$ cat src/rtl/dram_arbiter_pkg.sv
// Shared constants for the data-RAM arbiter: owner-state encodings, RAM strobe
// levels and response/counter widths.
package dram_arbiter_pkg;

  localparam logic [1:0] ARB_IDLE  = 2'd0;
  localparam logic [1:0] ARB_CPU   = 2'd1;
  localparam logic [1:0] ARB_DMA   = 2'd2;
  localparam logic [1:0] ARB_FORCE = 2'd3;

  localparam logic CHIP_ENABLE   = 1'b1;
  localparam logic CHIP_DISABLE  = 1'b0;
  localparam logic WRITE_ENABLE  = 1'b1;
  localparam logic WRITE_DISABLE = 1'b0;

  localparam int RSP_W = 32;
  localparam int CNT_W = 8;

endpackage

$ cat src/rtl/dram_rsp_reg.sv
// Per-port read-capture register: latches RAM read data on a granted read and
// pulses rvalid for one cycle afterwards.
module dram_rsp_reg
  import dram_arbiter_pkg::*;
(
  input  logic             clk,
  input  logic             rst,
  input  logic             cap,
  input  logic [RSP_W-1:0] ram_rdata,
  output logic             rvalid,
  output logic [RSP_W-1:0] rdata
);

  logic             rvalid_q, rvalid_d;
  logic [RSP_W-1:0] rdata_q, rdata_d;

  always_comb begin
    rvalid_d = cap;
    rdata_d  = cap ? ram_rdata : rdata_q;
  end

  always_ff @(posedge clk) begin
    if (rst) begin
      rvalid_q <= 1'b0;
      rdata_q  <= '0;
    end else begin
      rvalid_q <= rvalid_d;
      rdata_q  <= rdata_d;
    end
  end

  // A pulse already in flight when reset arrives is suppressed, not delivered.
  assign rvalid = rvalid_q & ~rst;
  assign rdata  = rdata_q;

endmodule

$ cat src/rtl/dram_arbiter.sv
// Two-port arbiter for the single-ported data RAM: CPU (port 0) has priority,
// the DMA/loader (port 1) is guaranteed a slot after STARVE_LIMIT waiting cycles.
module dram_arbiter
  import dram_arbiter_pkg::*;
#(
  parameter int STARVE_LIMIT = 8,
  parameter int AW           = 32
) (
  input  logic                 clk,
  input  logic                 rst,
  input  logic                 m0_req,
  input  logic                 m0_we,
  input  logic [AW-1:0]        m0_addr,
  input  logic [3:0]           m0_sel,
  input  logic [31:0]          m0_wdata,
  input  logic                 m1_req,
  input  logic                 m1_we,
  input  logic [AW-1:0]        m1_addr,
  input  logic [3:0]           m1_sel,
  input  logic [31:0]          m1_wdata,
  output logic                 m0_gnt,
  output logic                 m1_gnt,
  output logic                 m0_rvalid,
  output logic                 m1_rvalid,
  output logic [31:0]          m0_rdata,
  output logic [31:0]          m1_rdata,
  output logic                 cpu_stall,
  output logic                 ram_ce,
  output logic                 ram_we,
  output logic [AW-1:0]        ram_addr,
  output logic [3:0]           ram_sel,
  output logic [31:0]          ram_wdata,
  input  logic [31:0]          ram_rdata,
  output logic [1:0]           dbg_state,
  output logic [CNT_W-1:0]     dbg_wait_cnt
);

  // Handshake: a requester holds req (and its fields) until it sees gnt in the
  // same cycle; the access happens in that cycle, so req&gnt is the transfer.

  localparam logic [CNT_W-1:0] LIMIT = CNT_W'(STARVE_LIMIT);

  logic [1:0]       state_q, state_d;
  logic [CNT_W-1:0] wait_cnt_q, wait_cnt_d;
  logic             starve;

  always_comb begin
    starve  = m1_req && (wait_cnt_q == LIMIT);
    m0_gnt  = 1'b0;
    m1_gnt  = 1'b0;
    state_d = ARB_IDLE;
    if (rst) begin
      state_d = ARB_IDLE;
    end else if (starve) begin
      m1_gnt  = 1'b1;
      state_d = ARB_FORCE;
    end else if (m0_req) begin
      m0_gnt  = 1'b1;
      state_d = ARB_CPU;
    end else if (m1_req) begin
      m1_gnt  = 1'b1;
      state_d = ARB_DMA;
    end
  end

  // Counts consecutive cycles port 1 has been left waiting; saturates at LIMIT.
  always_comb begin
    wait_cnt_d = wait_cnt_q;
    if (!m1_req || m1_gnt) begin
      wait_cnt_d = '0;
    end else if (wait_cnt_q != LIMIT) begin
      wait_cnt_d = wait_cnt_q + 1'b1;
    end
  end

  always_ff @(posedge clk) begin
    if (rst) begin
      state_q    <= ARB_IDLE;
      wait_cnt_q <= '0;
    end else begin
      state_q    <= state_d;
      wait_cnt_q <= wait_cnt_d;
    end
  end

  always_comb begin
    ram_ce    = CHIP_DISABLE;
    ram_we    = WRITE_DISABLE;
    ram_addr  = '0;
    ram_sel   = '0;
    ram_wdata = '0;
    if (m0_gnt) begin
      ram_ce    = CHIP_ENABLE;
      ram_we    = m0_we ? WRITE_ENABLE : WRITE_DISABLE;
      ram_addr  = m0_addr;
      ram_sel   = m0_sel;
      ram_wdata = m0_wdata;
    end else if (m1_gnt) begin
      ram_ce    = CHIP_ENABLE;
      ram_we    = m1_we ? WRITE_ENABLE : WRITE_DISABLE;
      ram_addr  = m1_addr;
      ram_sel   = m1_sel;
      ram_wdata = m1_wdata;
    end
  end

  assign cpu_stall    = m0_req & ~m0_gnt & ~rst;
  assign dbg_state    = state_q;
  assign dbg_wait_cnt = wait_cnt_q;

  dram_rsp_reg u_rsp0 (
    .clk       (clk),
    .rst       (rst),
    .cap       (m0_gnt & ~m0_we),
    .ram_rdata (ram_rdata),
    .rvalid    (m0_rvalid),
    .rdata     (m0_rdata)
  );

  dram_rsp_reg u_rsp1 (
    .clk       (clk),
    .rst       (rst),
    .cap       (m1_gnt & ~m1_we),
    .ram_rdata (ram_rdata),
    .rvalid    (m1_rvalid),
    .rdata     (m1_rdata)
  );

endmodule
$ cat config.mk
export PLATFORM = asap7
export DESIGN_NAME = dram_arbiter
export DESIGN_NICKNAME = d
export VERILOG_FILES = /design/src/rtl/dram_arbiter_pkg.sv /design/src/rtl/dram_rsp_reg.sv /design/src/rtl/dram_arbiter.sv
export SDC_FILE = /design/constraint.sdc
export NUM_CORES = 1
export LEC_CHECK = 0
export ABC_AREA = 1
export BUFFER_PORTS_ARGS = -buffer_cell BUFx2_ASAP7_75t_R
export CAP_MARGIN = 20
export CORE_MARGIN = 1.5
export CORE_UTILIZATION = 42
export CORNER = WC
export DETAILED_ROUTE_END_ITERATION = 6
export PLACE_DENSITY = 0.78
export SLEW_MARGIN = 10
export SYNTH_ARGS = -nofsm -noshare
export SYNTH_HDL_FRONTEND = slang
export SYNTH_HIERARCHICAL = 1
export SYNTH_MINIMUM_KEEP_SIZE = 0
export SYNTH_SLANG_ARGS = --single-unit
$ cat constraint.sdc
# times in ps, capacitances in fF
create_clock -name clk -period 540 [get_ports clk]
set_clock_uncertainty 5 [all_clocks]
set_input_delay 0 -clock clk [delete_from_list [all_inputs] [get_ports clk]]
set_output_delay 0 -clock clk [all_outputs]
set_load 5 [all_outputs]
==> metrics.txt, run 1 <==
Final HPWL DP 2010 µm; slew margin rel. 14.2%; CP Launch Type register; Die X 17.6 µm; fin crit share 102%; Synth Cell Area 89.2 µm²; TritonCTS clock tree done; root buffer cell BUFx4; crit path max fanout 60; pre-CTS WS 60.0 ps; GRT Total Usage 10.2%; Starting DRT DRC Count 145; Layout Nets 1,290; failing checks negative setup slack; Yosys Warn Count 34; IR drop worst, VDD 0.00175 V; Static Leak 1690 nW; detailed-route via count 7,620; maxcap violations 0; R2R setup slack 32 ps; Hold Slack 9.24 ps; layout cell share with drive strength beyond 1 59.7%; fmax 1810 MHz; CTS max path bufs 2; GRT overflow 0; Die Y 17.6 µm; DRC viols 0; Setup crit end kind output port; routed vias/inst 6.21; CTS sink count 76; num ports 323; DR WL M4 464 µm; Skew-Pair Late Insertion Delay 95 ps; M2 WL 813 µm; compound-gate portion of the synthesized area 24.4%; routability cong. 0.648; #FFs+latches synth 76; xor/xnor share of the synthesized area 0.899%; Synth-to-Final Area Change 42.0%; simple-gate share of the synthesized area 36.2%; final setup fails 27; crit path kind reg -> out; first-pass GRT wire length 3990 µm; Routed Wire Length 2630 µm; drt pass-1 iters 4; CTS clock-pin slew for the worst setup and hold paths 43 ps; Core Region 208 µm²; final-report max-slew violation count 0; HP Class in -> reg; fin area 127 µm²; syn nets 839; HP Start m1_we; Hold Fails Final Rpt 0; initial core utilization 42.9%; cts bufs inserted 9; row count 53; top cell type's share of synthesized area 24.8%; ranking of synthesized cells by area DFFHQNx1 25%, AOI21x1 16%, NAND3x1 13%; start point of the critical path dbg_wait_cnt[2]; Adder-Cell Fraction of Synth Area 0%; minimum clock period 552 ps; largest family of logic cells by synthesized area simple AND/OR/NAND/NOR gates; cells after synthesis 665; M3 routed WL 1200 µm; per-cell routed wire length 2.14 µm; outcome complete, but fails checks; Worst Tran Pin Value 275 ps; Die ar. 309 µm²; register area share after synthesis 24.8%; final cell count without fillers 1,227; Final WS setup -12.3 ps; vias in the first global route 7,650; Arr. time, crit path 547 ps; area leader, netlist DFFHQNx1; Worst R2R Start dbg_wait_cnt[2]; remaining antenna violation count 0; Power Total 0.369 mW; Netlist cell types 25; depth of the CTS H-tree 3; IO buf count 322; pwr dens 2910 nW/µm²; Placed Instances 1,054; Post-DP Area 112 µm²; Crit path required time 535 ps; pin count of the biggest net entering global routing 61; Syn Area/Cell 0.134 µm²; Ant. Diodes 0
==> placed cells by master (no fill, tap or decap), drive strengths merged <==
| cell | instances |
|---|---|
| NAND3 | 72 |
| XOR2 | 5 |
| OAI21 | 61 |
| INV | 88 |
| AOI21 | 125 |
| AND2 | 4 |
| AND4 | 1 |
| BUF | 508 |
| NOR3 | 2 |
| DFFHQN | 76 |
| OR3 | 2 |
| NAND2 | 156 |
| AO21 | 1 |
| NOR2 | 18 |
| CKINVDC | 2 |
==> final cells by class <==
type | instances | area [µm²]
clock buffers | 11 | 1.79
clock inverters | 5 | 0.962
fillers | 960 | 81.3
inverters | 85 | 5.79
multi-input cells | 447 | 55.5
flip-flops and latches | 76 | 22.2
well taps | 106 | 3.09
repair buffers | 497 | 37.4
==> through the flow <==
stage,setup TNS [ps],utilization [%]
after floorplan,0,-
after global placement,0,53.6
after detailed placement,0,53.6
after CTS,0,60.5
after global routing,-386,60.9
final,-194,60.9
==> path summary, 6_finish.rpt <==
path                            cells past startpoint          endpoint
worst min register to register                      3  u_rsp1/rdata[28]
worst max register to register                     13  u_rsp0/rdata[25]
worst min-delay path                                5  u_rsp1/rdata[18]
worst max-delay path                                9      ram_wdata[0]
==> cell usage after synthesis (all sizes together) <==
cell    count
AND4        1
AO21        1
AOI21     125
DFFHQN     76
XOR2        5
OR3         2
BUF        57
OAI21      61
NAND3      72
INV        85
NAND2     156
AND2        4
NOR2       18
NOR3        2
==> registers in the layout, indices dropped and copies added (netlist names) <==
| signal | count |
|---|---|
| u_rsp1/rdata | 32 |
| u_rsp1/rvalid_q | 1 |
| dbg_state | 2 |
| u_rsp0/rdata | 32 |
| u_rsp0/rvalid_q | 1 |
| dbg_wait_cnt | 8 |
==> worst max-delay path, cell delays in order (launching register included) <==
cell and delay, ps:
DFFHQNx1 96, INVx3 24, NOR2x1 20, NAND2x1 21, NOR2x2 28, NAND2x2 23, BUFx24 50, NAND3x1 55
AOI21x1 27, BUFx2 50
==> cells by family (layout without fill, tap and decap cells) <==
group                     count (synthesis)  count (layout)
and+or+nand+nor                         255             255
AOI/OAI and AO/OA                       187             187
buffers and inverters                   142             598
DFF                                      76              76
xor gates and xnor gates                  5               5
==> routing by layer <==
layer  GRT usage [%]  vias up
M1                 -     3020
M2              18.5     3858
M5              3.35        2
M6                 0        0
M4              8.55      166
M7                 0        -
M3              20.0      574
==> report_power, final <==
| group | switching (mW) | total (mW) | internal, mW | leakage [nW] |
|---|---|---|---|---|
| combinational | 0.0713 | 0.121 | 0.0481 | 1450 |
| clock | 0.0532 | 0.111 | 0.0579 | 43.9 |
| sequential | 0.00210 | 0.137 | 0.135 | 195 |
==> repair_timing <==
item,4_1_cts,5_1_grt
hold endpoints to repair,67,1
setup buffers,7,4
gates resized for setup,7,8
pin swaps,1,3
hold buffers,145,1
setup endpoints to repair,69,64
Power figures use the tool's default switching activity.
==> run 2: changes to the inputs <==
--- a/config.mk
+++ b/config.mk
@@ -11,8 +11,10 @@
 export CORE_MARGIN = 1.5
 export CORE_UTILIZATION = 42
 export CORNER = WC
+export CTS_CLUSTER_SIZE = 30
 export DETAILED_ROUTE_END_ITERATION = 6
 export PLACE_DENSITY = 0.78
+export RECOVER_POWER = 100
 export SLEW_MARGIN = 10
 export SYNTH_ARGS = -nofsm -noshare
 export SYNTH_HDL_FRONTEND = slang
==> run 2 against run 1 <==
Against the previous run:
- the flow still finishes with violations (negative setup slack)
- combinational power hardly changed
- critical path depth stayed put
- die area did not move
- global-route usage did not move
- non-clock buffer count is the same
- utilization fell by 0.084 points
- count of clock-buffer cells in the layout stayed put
- routed wire length increased by 0.15%
- flip-flop and latch count is the same
- setup slack is essentially flat
- sequential power hardly changed
==> metrics.txt, run 2 (synthesized netlist as in run 1, its figures left out) <==
crit path kind reg -> out; Die ar. 309 µm² (unchanged); fin area 126 µm² (-0.14%); Setup crit end kind output port; Core Region 208 µm² (unchanged); detailed-route via count 7,658 (+0.50%); CTS max path bufs 2 (unchanged); Arr. time, crit path 547 ps (about the same); TritonCTS clock tree done; most common cell after layout, fill and taps aside BUFx2; Final HPWL DP 2010 µm (unchanged); Worst Tran Pin Value 274 ps (-0.190 ps); drt pass-1 iters 4 (unchanged); vias in the first global route 7,650 (unchanged); Post-DP Area 112 µm² (unchanged); first-pass GRT wire length 3990 µm (unchanged); GRT Total Usage 10.2% (unchanged); pwr dens 2920 nW/µm² (+0.15%); Skew-Pair Late Insertion Delay 95 ps (about the same); IO buf count 322 (unchanged); Static Leak 1680 nW (-0.63%); crit path max fanout 60 (unchanged); Hold Fails Final Rpt 0 (unchanged); slew margin rel. 14.2% (+0.059 points); Die X 17.6 µm (unchanged); CP Launch Type register; Synth-to-Final Area Change 41.8%; cts bufs inserted 9 (unchanged); final-report max-slew violation count 0 (unchanged); fmax 1810 MHz (about the same); row count 53 (unchanged); Layout Nets 1,290 (unchanged); minimum clock period 552 ps (+0.0170 ps); maxcap violations 0 (unchanged); depth of the CTS H-tree 3 (unchanged); per-cell routed wire length 2.14 µm (+0.15%); most frequent cells in the layout 479 x BUFx2, 125 x AOI21x1, 79 x NAND2x1; DRC viols 0 (unchanged); layout cell share with drive strength beyond 1 59.1% (-0.62 points); initial core utilization 42.9% (unchanged); Hold Slack 9.41 ps (+0.173 ps); pin count of the biggest net entering global routing 61 (unchanged); CTS clock-pin slew for the worst setup and hold paths 43 ps (about the same); num ports 323 (unchanged); Crit path required time 535 ps (about the same); Starting DRT DRC Count 160 (+10%); remaining antenna violation count 0 (unchanged); CTS sink count 76 (unchanged); root buffer cell BUFx4; Die Y 17.6 µm (unchanged); GRT overflow 0 (unchanged); Routed Wire Length 2630 µm (+0.15%); Final WS setup -12.3 ps (-0.0170 ps); final setup fails 26 (-3.7%); IR drop worst, VDD 0.00163 V (-7.2%); failing checks negative setup slack; routability cong. 0.648 (unchanged); routed vias/inst 6.24 (+0.50%); HP Class in -> reg; number of fill cells 963 (+0.31%); outcome complete, but fails checks; fin crit share 102% (about the same); Ant. Diodes 0 (unchanged)
run 2: per-layer routing:
metal	share of wire, %	wire length [µm]	track usage [%]
M2	31	815	18.5
M3	46	1210	20.0
M4	17	460	8.55
M5	5.5	144	3.35
M6	0	0	0
M7	0	0	0
run 2: cell type report:
type	instances	area [µm²]	area share [%]
Inverter	85	5.61	4.44
Tap cell	106	3.09	2.44
Multi-Input combinational cell	447	55.5	43.9
Timing Repair Buffer	497	37.4	29.5
Sequential cell	76	22.2	17.5
Clock buffer	11	1.79	1.42
Clock inverter	5	0.962	0.761
run 2: metrics by stage:
stage                     cells  util, %  power, mW  setup WS (ps)  TNS, ps
after floorplan             665        -      0.214           90.3        0
after global placement     1054     53.6      0.251           60.5        0
after detailed placement   1054     53.6      0.251           60.0        0
after CTS                  1222     60.5      0.369           8.67        0
after global routing       1227     60.8      0.379          -20.8     -386
final                      1227     60.8      0.369          -12.3     -194
run 2: path summary, 6_finish.rpt:
path,from,endpoint,slack [ps],cells past startpoint
worst max-delay path,dbg_wait_cnt[2],ram_wdata[0],-12,9
worst min-delay path,m1_we,u_rsp1/rdata[18],9,5
worst min register to register,u_rsp1/rdata[28],u_rsp1/rdata[28],93,3
worst max register to register,dbg_wait_cnt[2],u_rsp0/rdata[25],32,13
run 2: timing repair:
action	in CTS	in global routing
hold buffers	145	1
endpoints found under the setup margin	69	64
pin swaps	1	3
resized for setup	7	8
endpoints found under the hold margin	67	1
setup buffers	7	4
run 2: critical path, stage by stage (launching register included):
cell      delay (ps)
DFFHQNx1          96
INVx3             24
NOR2x1            20
NAND2x1           21
NOR2x2            28
NAND2x2           23
BUFx24            50
NAND3x1           55
AOI21x1           27
BUFx2             50
run 2: power breakdown:
part / switching, mW / total [mW] / internal [mW]
Sequential: 0.00198 / 0.137 / 0.135
Clock: 0.0534 / 0.111 / 0.0579
Combinational: 0.0714 / 0.121 / 0.0480
==> run 3: changes to the inputs <==
--- a/config.mk
+++ b/config.mk
@@ -5,7 +5,7 @@
 export SDC_FILE = /design/constraint.sdc
 export NUM_CORES = 1
 export LEC_CHECK = 0
-export ABC_AREA = 1
+export ABC_AREA = 0
 export BUFFER_PORTS_ARGS = -buffer_cell BUFx2_ASAP7_75t_R
 export CAP_MARGIN = 20
 export CORE_MARGIN = 1.5
@@ -13,7 +13,7 @@
 export CORNER = WC
 export CTS_CLUSTER_SIZE = 30
 export DETAILED_ROUTE_END_ITERATION = 6
-export PLACE_DENSITY = 0.78
+export PLACE_DENSITY = 0.82
 export RECOVER_POWER = 100
 export SLEW_MARGIN = 10
 export SYNTH_ARGS = -nofsm -noshare
==> run 3 against run 2 <==
Against the previous run:
- register-to-register slack about the same
- hold slack better by 4.3 ps
- synthesized area down 24%
- setup slack better by 31 ps
- power down 8.9%
- the run now ends clean
- global-route usage down 0.064 points
==> metrics.txt, run 3 <==
#FFs+latches synth 76 (unchanged); IR drop worst, VDD 0.00138 V (-15%); cells after synthesis 568 (-15%); number of fill cells 825 (-14%); Netlist cell types 23 (-8.0%); area leader, netlist DFFHQNx1; drt pass-1 iters 4 (unchanged); root buffer cell BUFx4; top cell type's share of synthesized area 32.7% (+7.9 points); detailed-route via count 6,244 (-18%); Routed Wire Length 2180 µm (-17%); remaining antenna violation count 0 (unchanged); Critical-path top delay cell DFFHQNx1; Seq. cell area 22.2 µm² (unchanged); Hold Slack 13.7 ps (+4.27 ps); Synth-to-Final Area Change 33.9%; pin count of the biggest net entering global routing 73 (+20%); Die Y 15.7 µm (-11%); CP Launch Type register; Crit path required time 535 ps (about the same); CTS max path bufs 2 (unchanged); crit path max fanout 70 (+17%); Syn Area/Cell 0.119 µm² (-11%); pre-CTS WS 33.6 ps (-26.4 ps); GRT Total Usage 10.2% (-0.064 points); Final WS setup 18.6 ps (+30.9 ps); Hold Fails Final Rpt 0 (unchanged); Die X 15.7 µm (-11%); Static Leak 1380 nW (-18%); initial core utilization 43.2% (+0.26 points); count leader, synth INVx1; num ports 323 (unchanged); pwr dens 3710 nW/µm² (+27%); Ant. Diodes 0 (unchanged); Layout Nets 1,050 (-19%); setup_tns 0 ps (+194 ps); routed vias/inst 6.42 (+2.8%); HP Class in -> reg; switch share 26.9% (-7.4 points); register area share after synthesis 32.7% (+7.9 points); IO buf count 322 (unchanged); outcome complete, no violations; most common cell after layout, fill and taps aside BUFx2; CTS clock-pin slew for the worst setup and hold paths 37 ps (-6 ps); per-cell routed wire length 2.24 µm (+4.8%); Die ar. 246 µm² (-20%); combinational power share 24.8% (-7.9 points); layout cell share with drive strength beyond 1 64.9% (+5.9 points); Top FF cell, synth DFFHQNx1; Final HPWL DP 1750 µm (-13%); Arr. time, crit path 516 ps (-31 ps); Yosys Warn Count 34 (unchanged); slew margin rel. 29.2% (+15 points); worst path bufs/invs 2 (-1); Starting DRT DRC Count 234 (+46%); Synth Cell Area 67.7 µm² (-24%); routability cong. 0.647 (-0.15%); ys async rst share 0% (unchanged); switching power 0.0905 mW (-29%); first-pass GRT wire length 3140 µm (-21%); GRT overflow 0 (unchanged); maxcap violations 0 (unchanged); vias in the first global route 5,812 (-24%); most frequent cells in the layout 405 x BUFx2, 80 x INVx1, 76 x DFFHQNx1; syn nets 742 (-12%); crit path kind reg -> out; fmax 1920 MHz (+5.9%); Multi-input gate area 29.6 µm² (-47%); crit path cell chain AND4x1, AND5x2, NAND2x1, BUFx6f, AO32x1, BUFx2; Flop pwr share 40.9% (+3.8 points); top cells by instance count after synthesis 80 x INVx1, 76 x DFFHQNx1, 70 x AND2x2, 70 x BUFx3, 69 x AO32x1; Int Pwr 0.244 mW (+1.5%); final setup fails 0 (-100%); Power Total 0.336 mW (-8.9%); CTS sink count 76 (unchanged); RSZ-0062 raised after global routing no; Setup crit end kind output port; fin crit share 96.6% (-5.7 points); critical path's top delay family simple AND/OR/NAND/NOR gates; Worst Tran Pin Value 227 ps (-47.9 ps); TritonCTS clock tree done; minimum clock period 521 ps (-30.9 ps); cts bufs inserted 9 (unchanged); Clk pwr share 34.2% (+4.0 points); ranking of synthesized cells by area DFFHQNx1 33%, AO32x1 12%, OA21x2 9.9%; DRC viols 0 (unchanged); depth of the CTS H-tree 3 (unchanged); slowest cell delay on critical path 87 ps (-8 ps); Skew-Pair Late Insertion Delay 93 ps (-2 ps); Core Region 157 µm² (-25%); final-report max-slew violation count 0 (unchanged); row count 46 (-13%)
run 3: cell types whose count changed after synthesis, moves of 58 or more:
cell / before / now
AOI21x1: 125 / 0
OAI21x1: 61 / 0
NAND3x1: 72 / 0
AO32x1: 0 / 69
NAND2x1: 79 / 5
AND2x2: 3 / 70
INVx1: 22 / 80
NAND2x2: 77 / 0
OA21x2: 0 / 66
run 3: metrics by stage:
stage | utilization (%) | cell area, µm² | std cells
after floorplan | - | 67.7 | 568
after detailed placement | 52.6 | 82.6 | 880
after global routing | 57.8 | 90.7 | 973
after global placement | 52.6 | 82.6 | 880
final | 57.8 | 90.7 | 973
after CTS | 57.8 | 90.7 | 972
run 3: repair_timing:
action | in CTS | in global routing
resized for setup | 7 | 2
setup buffers | 2 | 0
endpoints found under the hold margin | 66 | 1
setup endpoints to repair | 70 | 55
hold buffers | 74 | 1
pin swaps | 0 | 4
run 3: area by class of cell:
| class | instances | area share, % |
|---|---|---|
| timing repair buffer | 409 | 33.3 |
| multi-input combinational | 299 | 32.6 |
| sequential | 76 | 24.4 |
| inverter | 81 | 3.95 |
| tap | 92 | 2.96 |
| clock buffer | 16 | 2.72 |
run 3: worst register-to-register path, stage by stage, from the launching register on:
cell and delay [ps]:
DFFHQNx1 87, AND4x1 51, AND5x2 74, NAND2x1 27
AND3x1 34, BUFx3 84, AND2x2 79, OA21x2 36
BUFx2 28
run 3: metal layers:
metal  routed length (µm)  GRT usage [%]  up-vias
M1                      -              -     2426
M3                    946           19.3      595
M4                    446           10.5      191
M6                      0              0        0
M7                      0              0        -
M2                    639           16.5     3030
M5                    150           3.97        2
run 3: power groups by stage:
stage / clock (mW) / sequential, mW / combinational (mW)
finish: 0.115 / 0.138 / 0.0835
floorplan: 0 / 0.143 / 0.0584
detailed placement: 0 / 0.143 / 0.0762
CTS: 0.116 / 0.138 / 0.0834
global route: 0.120 / 0.138 / 0.0863
global placement: 0 / 0.143 / 0.0759
run 3: path summary, 6_finish.rpt:
kind | to | cells past startpoint | start | slack [ps]
worst min register to register | u_rsp0/rdata[18] | 2 | u_rsp0/rdata[18] | 104
worst min-delay path | u_rsp1/rdata[28] | 5 | rst | 14
worst max-delay path | ram_addr[9] | 6 | dbg_wait_cnt[2] | 19
worst max register to register | u_rsp0/rdata[24] | 8 | dbg_wait_cnt[2] | 32
run 3: cells by family after synthesis:
| group | share of synthesized area [%] |
|---|---|
| xor gates and xnor gates | 0.474 |
| and+or+nand+nor | 21.1 |
| AOI/OAI and AO/OA | 22.3 |
| DFF | 32.7 |
| buffers and inverters | 23.4 |
